**src/rtl/branch_resolve_unit_if.sv**
```systemverilog
// rtl/branch_resolve_unit_if.sv - resolve handshake and BHT prediction port bundle
interface branch_resolve_unit_if #(
    parameter int XLEN = 32
);
    logic            flush;
    logic            in_valid;
    logic            in_ready;
    logic [XLEN-1:0] in_rs1;
    logic [XLEN-1:0] in_rs2;
    logic [2:0]      in_funct3;
    logic [XLEN-1:0] in_pc;
    logic [XLEN-1:0] in_imm;
    logic            in_pred_taken;
    logic            out_valid;
    logic            out_ready;
    logic            out_taken;
    logic            out_mispredict;
    logic [XLEN-1:0] out_redirect_pc;
    logic            out_illegal;
    logic            pred_valid;
    logic [XLEN-1:0] pred_pc;
    logic            pred_out_valid;
    logic            pred_taken;

    modport master (
        output flush, in_valid, in_rs1, in_rs2, in_funct3, in_pc, in_imm, in_pred_taken,
        output out_ready, pred_valid, pred_pc,
        input  in_ready, out_valid, out_taken, out_mispredict, out_redirect_pc, out_illegal,
        input  pred_out_valid, pred_taken
    );

    modport slave (
        input  flush, in_valid, in_rs1, in_rs2, in_funct3, in_pc, in_imm, in_pred_taken,
        input  out_ready, pred_valid, pred_pc,
        output in_ready, out_valid, out_taken, out_mispredict, out_redirect_pc, out_illegal,
        output pred_out_valid, pred_taken
    );
endinterface

```
**src/rtl/branch_resolve_unit.sv**
```systemverilog
// rtl/branch_resolve_unit.sv - registered RV32I branch resolve stage with 2-bit BHT
module branch_resolve_unit #(
    parameter int XLEN        = 32,
    parameter int BHT_ENTRIES = 64
) (
    input logic                clk,
    input logic                rst_n,
    branch_resolve_unit_if.slave bus
);
    localparam int IDXW = $clog2(BHT_ENTRIES);

    logic [1:0]      bht [BHT_ENTRIES];
    logic            accept;
    logic            eq;
    logic            lt;
    logic            ltu;
    logic            taken;
    logic            illegal;
    logic [XLEN-1:0] target;
    logic [XLEN-1:0] fallthrough;
    logic [XLEN-1:0] redirect;
    logic [IDXW-1:0] upd_idx;
    logic [IDXW-1:0] look_idx;
    logic [1:0]      cur_cnt;
    logic [1:0]      nxt_cnt;
    logic            unused_pred_bits;

    assign bus.in_ready = (!bus.out_valid || bus.out_ready) && !bus.flush;
    assign accept       = bus.in_valid && bus.in_ready;

    assign upd_idx  = bus.in_pc[IDXW+1:2];
    assign look_idx = bus.pred_pc[IDXW+1:2];
    assign unused_pred_bits = ^{bus.pred_pc[XLEN-1:IDXW+2], bus.pred_pc[1:0]};

    always_comb begin
        eq      = (bus.in_rs1 == bus.in_rs2);
        lt      = ($signed(bus.in_rs1) < $signed(bus.in_rs2));
        ltu     = (bus.in_rs1 < bus.in_rs2);
        taken   = 1'b0;
        illegal = 1'b0;
        case (bus.in_funct3)
            3'b000:  taken = eq;
            3'b001:  taken = !eq;
            3'b100:  taken = lt;
            3'b101:  taken = !lt;
            3'b110:  taken = ltu;
            3'b111:  taken = !ltu;
            default: illegal = 1'b1;
        endcase
    end

    // Both targets wrap modulo 2^XLEN; an illegal branch falls through.
    assign target      = bus.in_pc + bus.in_imm;
    assign fallthrough = bus.in_pc + XLEN'(4);
    assign redirect    = taken ? target : fallthrough;

    always_comb begin
        cur_cnt = bht[upd_idx];
        nxt_cnt = cur_cnt;
        if (taken) begin
            if (cur_cnt != 2'b11) nxt_cnt = cur_cnt + 2'd1;
        end else begin
            if (cur_cnt != 2'b00) nxt_cnt = cur_cnt - 2'd1;
        end
    end

    always_ff @(posedge clk or negedge rst_n) begin
        if (!rst_n) begin
            bus.out_valid       <= 1'b0;
            bus.out_taken       <= 1'b0;
            bus.out_mispredict  <= 1'b0;
            bus.out_illegal     <= 1'b0;
            bus.out_redirect_pc <= '0;
        end else if (bus.flush) begin
            bus.out_valid <= 1'b0;
        end else if (accept) begin
            bus.out_valid       <= 1'b1;
            bus.out_taken       <= taken;
            bus.out_mispredict  <= taken ^ bus.in_pred_taken;
            bus.out_illegal     <= illegal;
            bus.out_redirect_pc <= redirect;
        end else if (bus.out_ready) begin
            bus.out_valid <= 1'b0;
        end
    end

    always_ff @(posedge clk or negedge rst_n) begin
        if (!rst_n) begin
            for (int i = 0; i < BHT_ENTRIES; i++) bht[i] <= 2'b01;
        end else if (accept && !illegal) begin
            bht[upd_idx] <= nxt_cnt;
        end
    end

    // Lookup reads the array before this edge's update lands, giving the pre-update value.
    always_ff @(posedge clk or negedge rst_n) begin
        if (!rst_n) begin
            bus.pred_out_valid <= 1'b0;
            bus.pred_taken     <= 1'b0;
        end else begin
            bus.pred_out_valid <= bus.pred_valid;
            bus.pred_taken     <= bus.pred_valid ? bht[look_idx][1] : 1'b0;
        end
    end
endmodule

```
**src/flat_wrapper.sv**
```systemverilog
// flat-port wrapper written by rule: the top's interface ports become plain ports
module branch_resolve_unit_flat 
#(
    parameter int XLEN        = 32,
    parameter int BHT_ENTRIES = 64
)
  (clk, rst_n, bus_flush, bus_in_valid, bus_in_rs1, bus_in_rs2, bus_in_funct3, bus_in_pc, bus_in_imm, bus_in_pred_taken, bus_out_ready, bus_pred_valid, bus_pred_pc, bus_in_ready, bus_out_valid, bus_out_taken, bus_out_mispredict, bus_out_redirect_pc, bus_out_illegal, bus_pred_out_valid, bus_pred_taken);
  branch_resolve_unit_if #(.XLEN(XLEN)) bus_i ();
  input logic clk;
  input logic rst_n;
  input wire logic [$bits(bus_i.flush)-1:0] bus_flush;
  input wire logic [$bits(bus_i.in_valid)-1:0] bus_in_valid;
  input wire logic [$bits(bus_i.in_rs1)-1:0] bus_in_rs1;
  input wire logic [$bits(bus_i.in_rs2)-1:0] bus_in_rs2;
  input wire logic [$bits(bus_i.in_funct3)-1:0] bus_in_funct3;
  input wire logic [$bits(bus_i.in_pc)-1:0] bus_in_pc;
  input wire logic [$bits(bus_i.in_imm)-1:0] bus_in_imm;
  input wire logic [$bits(bus_i.in_pred_taken)-1:0] bus_in_pred_taken;
  input wire logic [$bits(bus_i.out_ready)-1:0] bus_out_ready;
  input wire logic [$bits(bus_i.pred_valid)-1:0] bus_pred_valid;
  input wire logic [$bits(bus_i.pred_pc)-1:0] bus_pred_pc;
  output wire logic [$bits(bus_i.in_ready)-1:0] bus_in_ready;
  output wire logic [$bits(bus_i.out_valid)-1:0] bus_out_valid;
  output wire logic [$bits(bus_i.out_taken)-1:0] bus_out_taken;
  output wire logic [$bits(bus_i.out_mispredict)-1:0] bus_out_mispredict;
  output wire logic [$bits(bus_i.out_redirect_pc)-1:0] bus_out_redirect_pc;
  output wire logic [$bits(bus_i.out_illegal)-1:0] bus_out_illegal;
  output wire logic [$bits(bus_i.pred_out_valid)-1:0] bus_pred_out_valid;
  output wire logic [$bits(bus_i.pred_taken)-1:0] bus_pred_taken;
  assign bus_i.flush = bus_flush;
  assign bus_i.in_valid = bus_in_valid;
  assign bus_i.in_rs1 = bus_in_rs1;
  assign bus_i.in_rs2 = bus_in_rs2;
  assign bus_i.in_funct3 = bus_in_funct3;
  assign bus_i.in_pc = bus_in_pc;
  assign bus_i.in_imm = bus_in_imm;
  assign bus_i.in_pred_taken = bus_in_pred_taken;
  assign bus_i.out_ready = bus_out_ready;
  assign bus_i.pred_valid = bus_pred_valid;
  assign bus_i.pred_pc = bus_pred_pc;
  assign bus_in_ready = bus_i.in_ready;
  assign bus_out_valid = bus_i.out_valid;
  assign bus_out_taken = bus_i.out_taken;
  assign bus_out_mispredict = bus_i.out_mispredict;
  assign bus_out_redirect_pc = bus_i.out_redirect_pc;
  assign bus_out_illegal = bus_i.out_illegal;
  assign bus_pred_out_valid = bus_i.pred_out_valid;
  assign bus_pred_taken = bus_i.pred_taken;
  branch_resolve_unit #(.XLEN(XLEN), .BHT_ENTRIES(BHT_ENTRIES)) u_core (.clk(clk), .rst_n(rst_n), .bus(bus_i));
endmodule
```
**config.mk**
```make
export PLATFORM = ihp-sg13g2
export DESIGN_NAME = branch_resolve_unit_flat
export DESIGN_NICKNAME = d
export VERILOG_FILES = /design/src/rtl/branch_resolve_unit_if.sv /design/src/rtl/branch_resolve_unit.sv /design/src/flat_wrapper.sv
export SDC_FILE = /design/constraint.sdc
export NUM_CORES = 1
export LEC_CHECK = 0
export BUFFER_PORTS_ARGS = -buffer_cell sg13g2_buf_2
export CAP_MARGIN = 20
export CORE_MARGIN = 24
export CORE_UTILIZATION = 55
export CTS_BUF_LIST = sg13g2_buf_2
export DETAILED_ROUTE_END_ITERATION = 10
export PLACE_DENSITY = 0.78
export SLEW_MARGIN = 20
export SYNTH_ARGS = -nofsm -noshare
export SYNTH_HDL_FRONTEND = slang
export SYNTH_SLANG_ARGS = --single-unit
export TNS_END_PERCENT = 20
```
**constraint.sdc**
```tcl
create_clock -name clk -period 3.2 [get_ports clk]
set_input_delay 0.16 -clock clk [delete_from_list [all_inputs] [get_ports clk]]
set_output_delay 0.16 -clock clk [all_outputs]
set_load 0.05 [all_outputs]
```
==> Implementation_results.wiki <==
{| class="wikitable"
! Metric !! Value
|-
| Grt total ovfl || 0
|-
| Number of global-route vias before repair || between 10000 and 15000
|-
| Critical R2R Capture || u_core.bht[41]
|-
| Gate family responsible for the most delay along the worst path || simple AND/OR/NAND/NOR gates
|-
| Avg Cell Area, Syn || 15.8 sq um
|-
| Antenna violations before repair || 0
|-
| H-tree lvl count || 5
|-
| Post-layout min period || between 2000 and 3000 ps
|-
| Setup repair after global routing missed its margin || false
|-
| IO Port Bufs || 182
|-
| Bufs and invs on worst path || 4
|-
| Type of the tightest min-delay check || primary input to register
|-
| Final HPWL from detailed placement || 39300 um
|-
| Worst EP arrival || 3180 ps
|-
| Max-fanout violation count || 1
|-
| Slew at the pin closest to its max-slew limit || between 600 and 700 ps
|-
| Number of gates on the worst path with buffers counted || 17
|-
| Clock tree from TritonCTS || done
|-
| Num Clock Sinks || between 150 and 200
|-
| Avg Vias per Cell || just under 7
|-
| Die Span X || 245 um
|-
| Count of antenna-violating nets left after detailed routing || 0
|-
| Pin count of the biggest net entering global routing || 17
|-
| Element type at the critical path end || register
|-
| Number of max-cap violations || 0
|-
| Peak supply drop || between 0.005 and 0.006 V
|-
| Pre-antenna DRT Iters || 5
|-
| Worst setup path start || bus_in_pc[3]
|-
| Proportion of layout cells with a drive suffix above 1 || 15.5%
|-
| Timing endpoint of the critical path || u_core.bus.out_redirect_pc[31]
|-
| Max Fanout on Critical Path || 6
|-
| Cells after synthesis || 1356
|-
| Nets in the synthesized netlist || 1526
|-
| Headroom to the max-slew limit || 73.0%
|-
| Final Hold Viols || 0
|-
| Fraction of the yosys area taken by sequential cells || about two fifths
|-
| Setup TNS Final || 0 ps
|-
| Crit path launch type || primary input
|-
| Per-cell routed wire length || between 30 and 40 um
|-
| Worst clock skew || about 23 ps
|-
| Critical Path, Cell by Cell || dlygate4sd3_1, buf_2, buf_1, nand3_1, nor4_1, and2_1, nand4_1, nor2_1, and4_1, and4_1, nand3_1, nor2_1, mux2_1, a221oi_1, xor2_1, o21ai_1, dlygate4sd3_1
|-
| Number of remaining DRC errors || 0
|-
| Number of top-level design ports || 209
|-
| Number of buffers on the longest clock path || 3
|-
| Violated checks || max-fanout violations
|-
| Area added between synthesis and finish || 11.7%
|-
| Slowest CP cell || dlygate4sd3_1
|-
| Number of setup violations in the final report || 0
|-
| Clock buffers created by TritonCTS || 49
|-
| Reg2reg setup slack || 1220 ps
|-
| Fraction of the cycle the final worst path needs || around nine tenths
|-
| Die extent in y || 245 um
|-
| Rows || 51
|-
| Mapped Area || 21400 sq um
|-
| Standard cell core area || 37900 sq um
|-
| Via count || 11031
|-
| Wire length of the first global-routing pass || about 76000 um
|-
| Critical R2R Launch || u_core.bus.out_valid
|-
| Antenna diode count || 0
|-
| Effective utilization at floorplan || 56.4%
|-
| GRT Util Overall || 10.5%
|-
| Data required, critical path || between 3000 and 4000 ps
|-
| Clock edge transition at the registers on the reported setup and hold paths || 70 ps
|-
| Synthesized flop and latch total || between 150 and 200
|-
| Number of warning messages in the yosys log || 1
|-
| Post-CTS setup-driven buffer insertion count || 0
|-
| CTS root buf || buf_2
|-
| Fin nets || 1802
|-
| Source-to-sink clock delay at the later pin of the worst-skew pair || 450 ps
|-
| Power after layout || between 5 and 6 mW
|-
| Number of tap cells inserted || 0
|-
| Maximum frequency from static timing analysis || 351 MHz
|-
| R2R cell count || 6
|-
| Routability cong. || 0.577
|-
| Crit path largest cell delay || about 380 ps
|-
| Status || complete, but fails checks
|-
| Count of filler cells inserted in the layout || 1927
|-
| Wire length after detailed routing || 49200 um
|-
| First DRT Iteration DRCs || 812
|-
| Area enclosed by the die boundary || 60100 sq um
|-
| Post-CTS resize count || 0
|-
| Most frequent cells in the layout || buf_2 (234), dfrbpq_1 (166), mux2_1 (144), nand2_1 (140), o21ai_1 (130)
|-
| Final Slew Violations || 0
|-
| Power Dens Cells || about 210 nW/um^2
|-
| Most common library cell in the layout ignoring fill and taps || buf_2
|-
| Type of the worst setup path || primary input to register
|-
| Synth cell types || 37
|-
| Static leakage power || 1010 nW
|}
-- per-stage QoR --
step           utilization, %  cell area, sq um  hold slack [ps]  std cells  worst slack (ps)
2_1_floorplan               -             21400              192       1356              1040
3_3_place_gp             60.5             22900              259       1552               375
3_5_place_dp             60.5             22900              260       1552               249
4_1_cts                  62.8             23800             12.7       1632               445
5_1_grt                  63.0             23900             15.0       1636               188
6_report                 63.0             23900             46.1       1636               353
-- worst min path at each step --
| stage | startpoint | to | slack [ps] | cells past startpoint |
|---|---|---|---|---|
| after floorplan | bus_pred_valid | u_core.bus.pred_out_valid | 190 | 0 |
| after global placement | bus_pred_valid | u_core.bus.pred_out_valid | 260 | 1 |
| after detailed placement | bus_pred_valid | u_core.bus.pred_out_valid | 260 | 1 |
| after CTS | bus_in_pc[11] | u_core.bus.out_redirect_pc[11] | 10 | 3 |
| after global routing | bus_in_pc[16] | u_core.bus.out_redirect_pc[16] | 10 | 4 |
| final | bus_in_pc[16] | u_core.bus.out_redirect_pc[16] | 50 | 4 |
-- cells by family (layout without fill, tap and decap cells) --
logic type / after synthesis / count (layout) / share of synthesized area, %
buffers and inverters: 154 / 434 / 5.94
AO/OA/AOI/OAI: 251 / 251 / 11.8
flip-flops: 166 / 166 / 38.0
XOR/XNOR: 90 / 90 / 6.11
AND/OR/NAND/NOR: 526 / 526 / 21.5
multiplexers: 169 / 169 / 16.7
-- sequential cells by signal, summed over array words and instances (netlist names) --
signal / cells
u_core.bus.out_mispredict: 1
u_core.bus.out_illegal: 1
u_core.bus.out_taken: 1
u_core.bus.out_redirect_pc: 32
u_core.bus.out_valid: 1
u_core.bus.pred_out_valid: 1
u_core.bht: 128
u_core.bus.pred_taken: 1
-- tightest hold or removal path, delay by kind of cell --
kind / cells / cell delay (ps)
AO/OA/AOI/OAI: 1 / 50
XOR/XNOR: 1 / 90
buffers and inverters: 2 / 160
-- where the power goes --
group / switching (mW) / internal (mW)
Combinational: 0.667 / 0.468
Sequential: 0.0899 / 3.09
Clock: 0.506 / 0.308
Total: 1.26 / 3.86
-- cell type report --
class / instances / area, sq um / share of cell area [%]
Clock buffer: 49 / 445 / 1.86
Clock inverter: 6 / 32.7 / 0.137
Sequential cell: 166 / 8130 / 34.0
Multi-Input combinational cell: 1036 / 12000 / 50.1
Inverter: 50 / 278 / 1.16
Timing Repair Buffer: 329 / 3020 / 12.7
-- repair_timing --
item,CTS,global route
setup endpoints to repair,0,0
endpoints found under the hold margin,26,4
hold buffers,25,4
-- routing by layer --
metal | wire, um | track usage (%) | vias up
Metal4 | 2140 | 0.326 | 8
Metal3 | 22900 | 17.5 | 370
Metal1 | - | - | 5445
Metal5 | 48 | 0.0113 | -
Metal2 | 24200 | 24.9 | 5208
-- cell usage after synthesis --
| cell type | instances | area [sq um] |
|---|---|---|
| nor2_2 | 2 | 21.8 |
| inv_4 | 1 | 10.9 |
| or2_1 | 15 | 136 |
| dfrbpq_1 | 166 | 8130 |
| a21oi_2 | 4 | 58.1 |
| nor4_1 | 21 | 229 |
| buf_1 | 66 | 479 |
| nor4_2 | 3 | 65.3 |
| nand4_1 | 26 | 283 |
| and3_1 | 7 | 88.9 |
| nor2b_2 | 1 | 12.7 |
| a21oi_1 | 46 | 417 |
| nor3_1 | 29 | 263 |
| or3_1 | 4 | 50.8 |
| buf_8 | 5 | 118 |
| o21ai_1 | 130 | 1180 |
| nand3_1 | 28 | 254 |
| nand3b_1 | 5 | 63.5 |
| xnor2_1 | 48 | 697 |
| nand2b_1 | 63 | 572 |
| nand2_1 | 140 | 1020 |
| xor2_1 | 42 | 610 |
| nor2_1 | 111 | 806 |
| buf_16 | 1 | 45.4 |
| buf_4 | 11 | 160 |
| or4_1 | 4 | 58.1 |
| inv_1 | 49 | 267 |
| a21o_1 | 7 | 88.9 |
| nor3_2 | 4 | 65.3 |
| buf_2 | 21 | 191 |
| mux4_1 | 25 | 953 |
| and2_1 | 28 | 254 |
| mux2_1 | 144 | 2610 |
| a221oi_1 | 22 | 319 |
| and4_1 | 6 | 87.1 |
| nor2b_1 | 29 | 263 |
| a22oi_1 | 42 | 456 |
(Power assumes the default switching activity.)
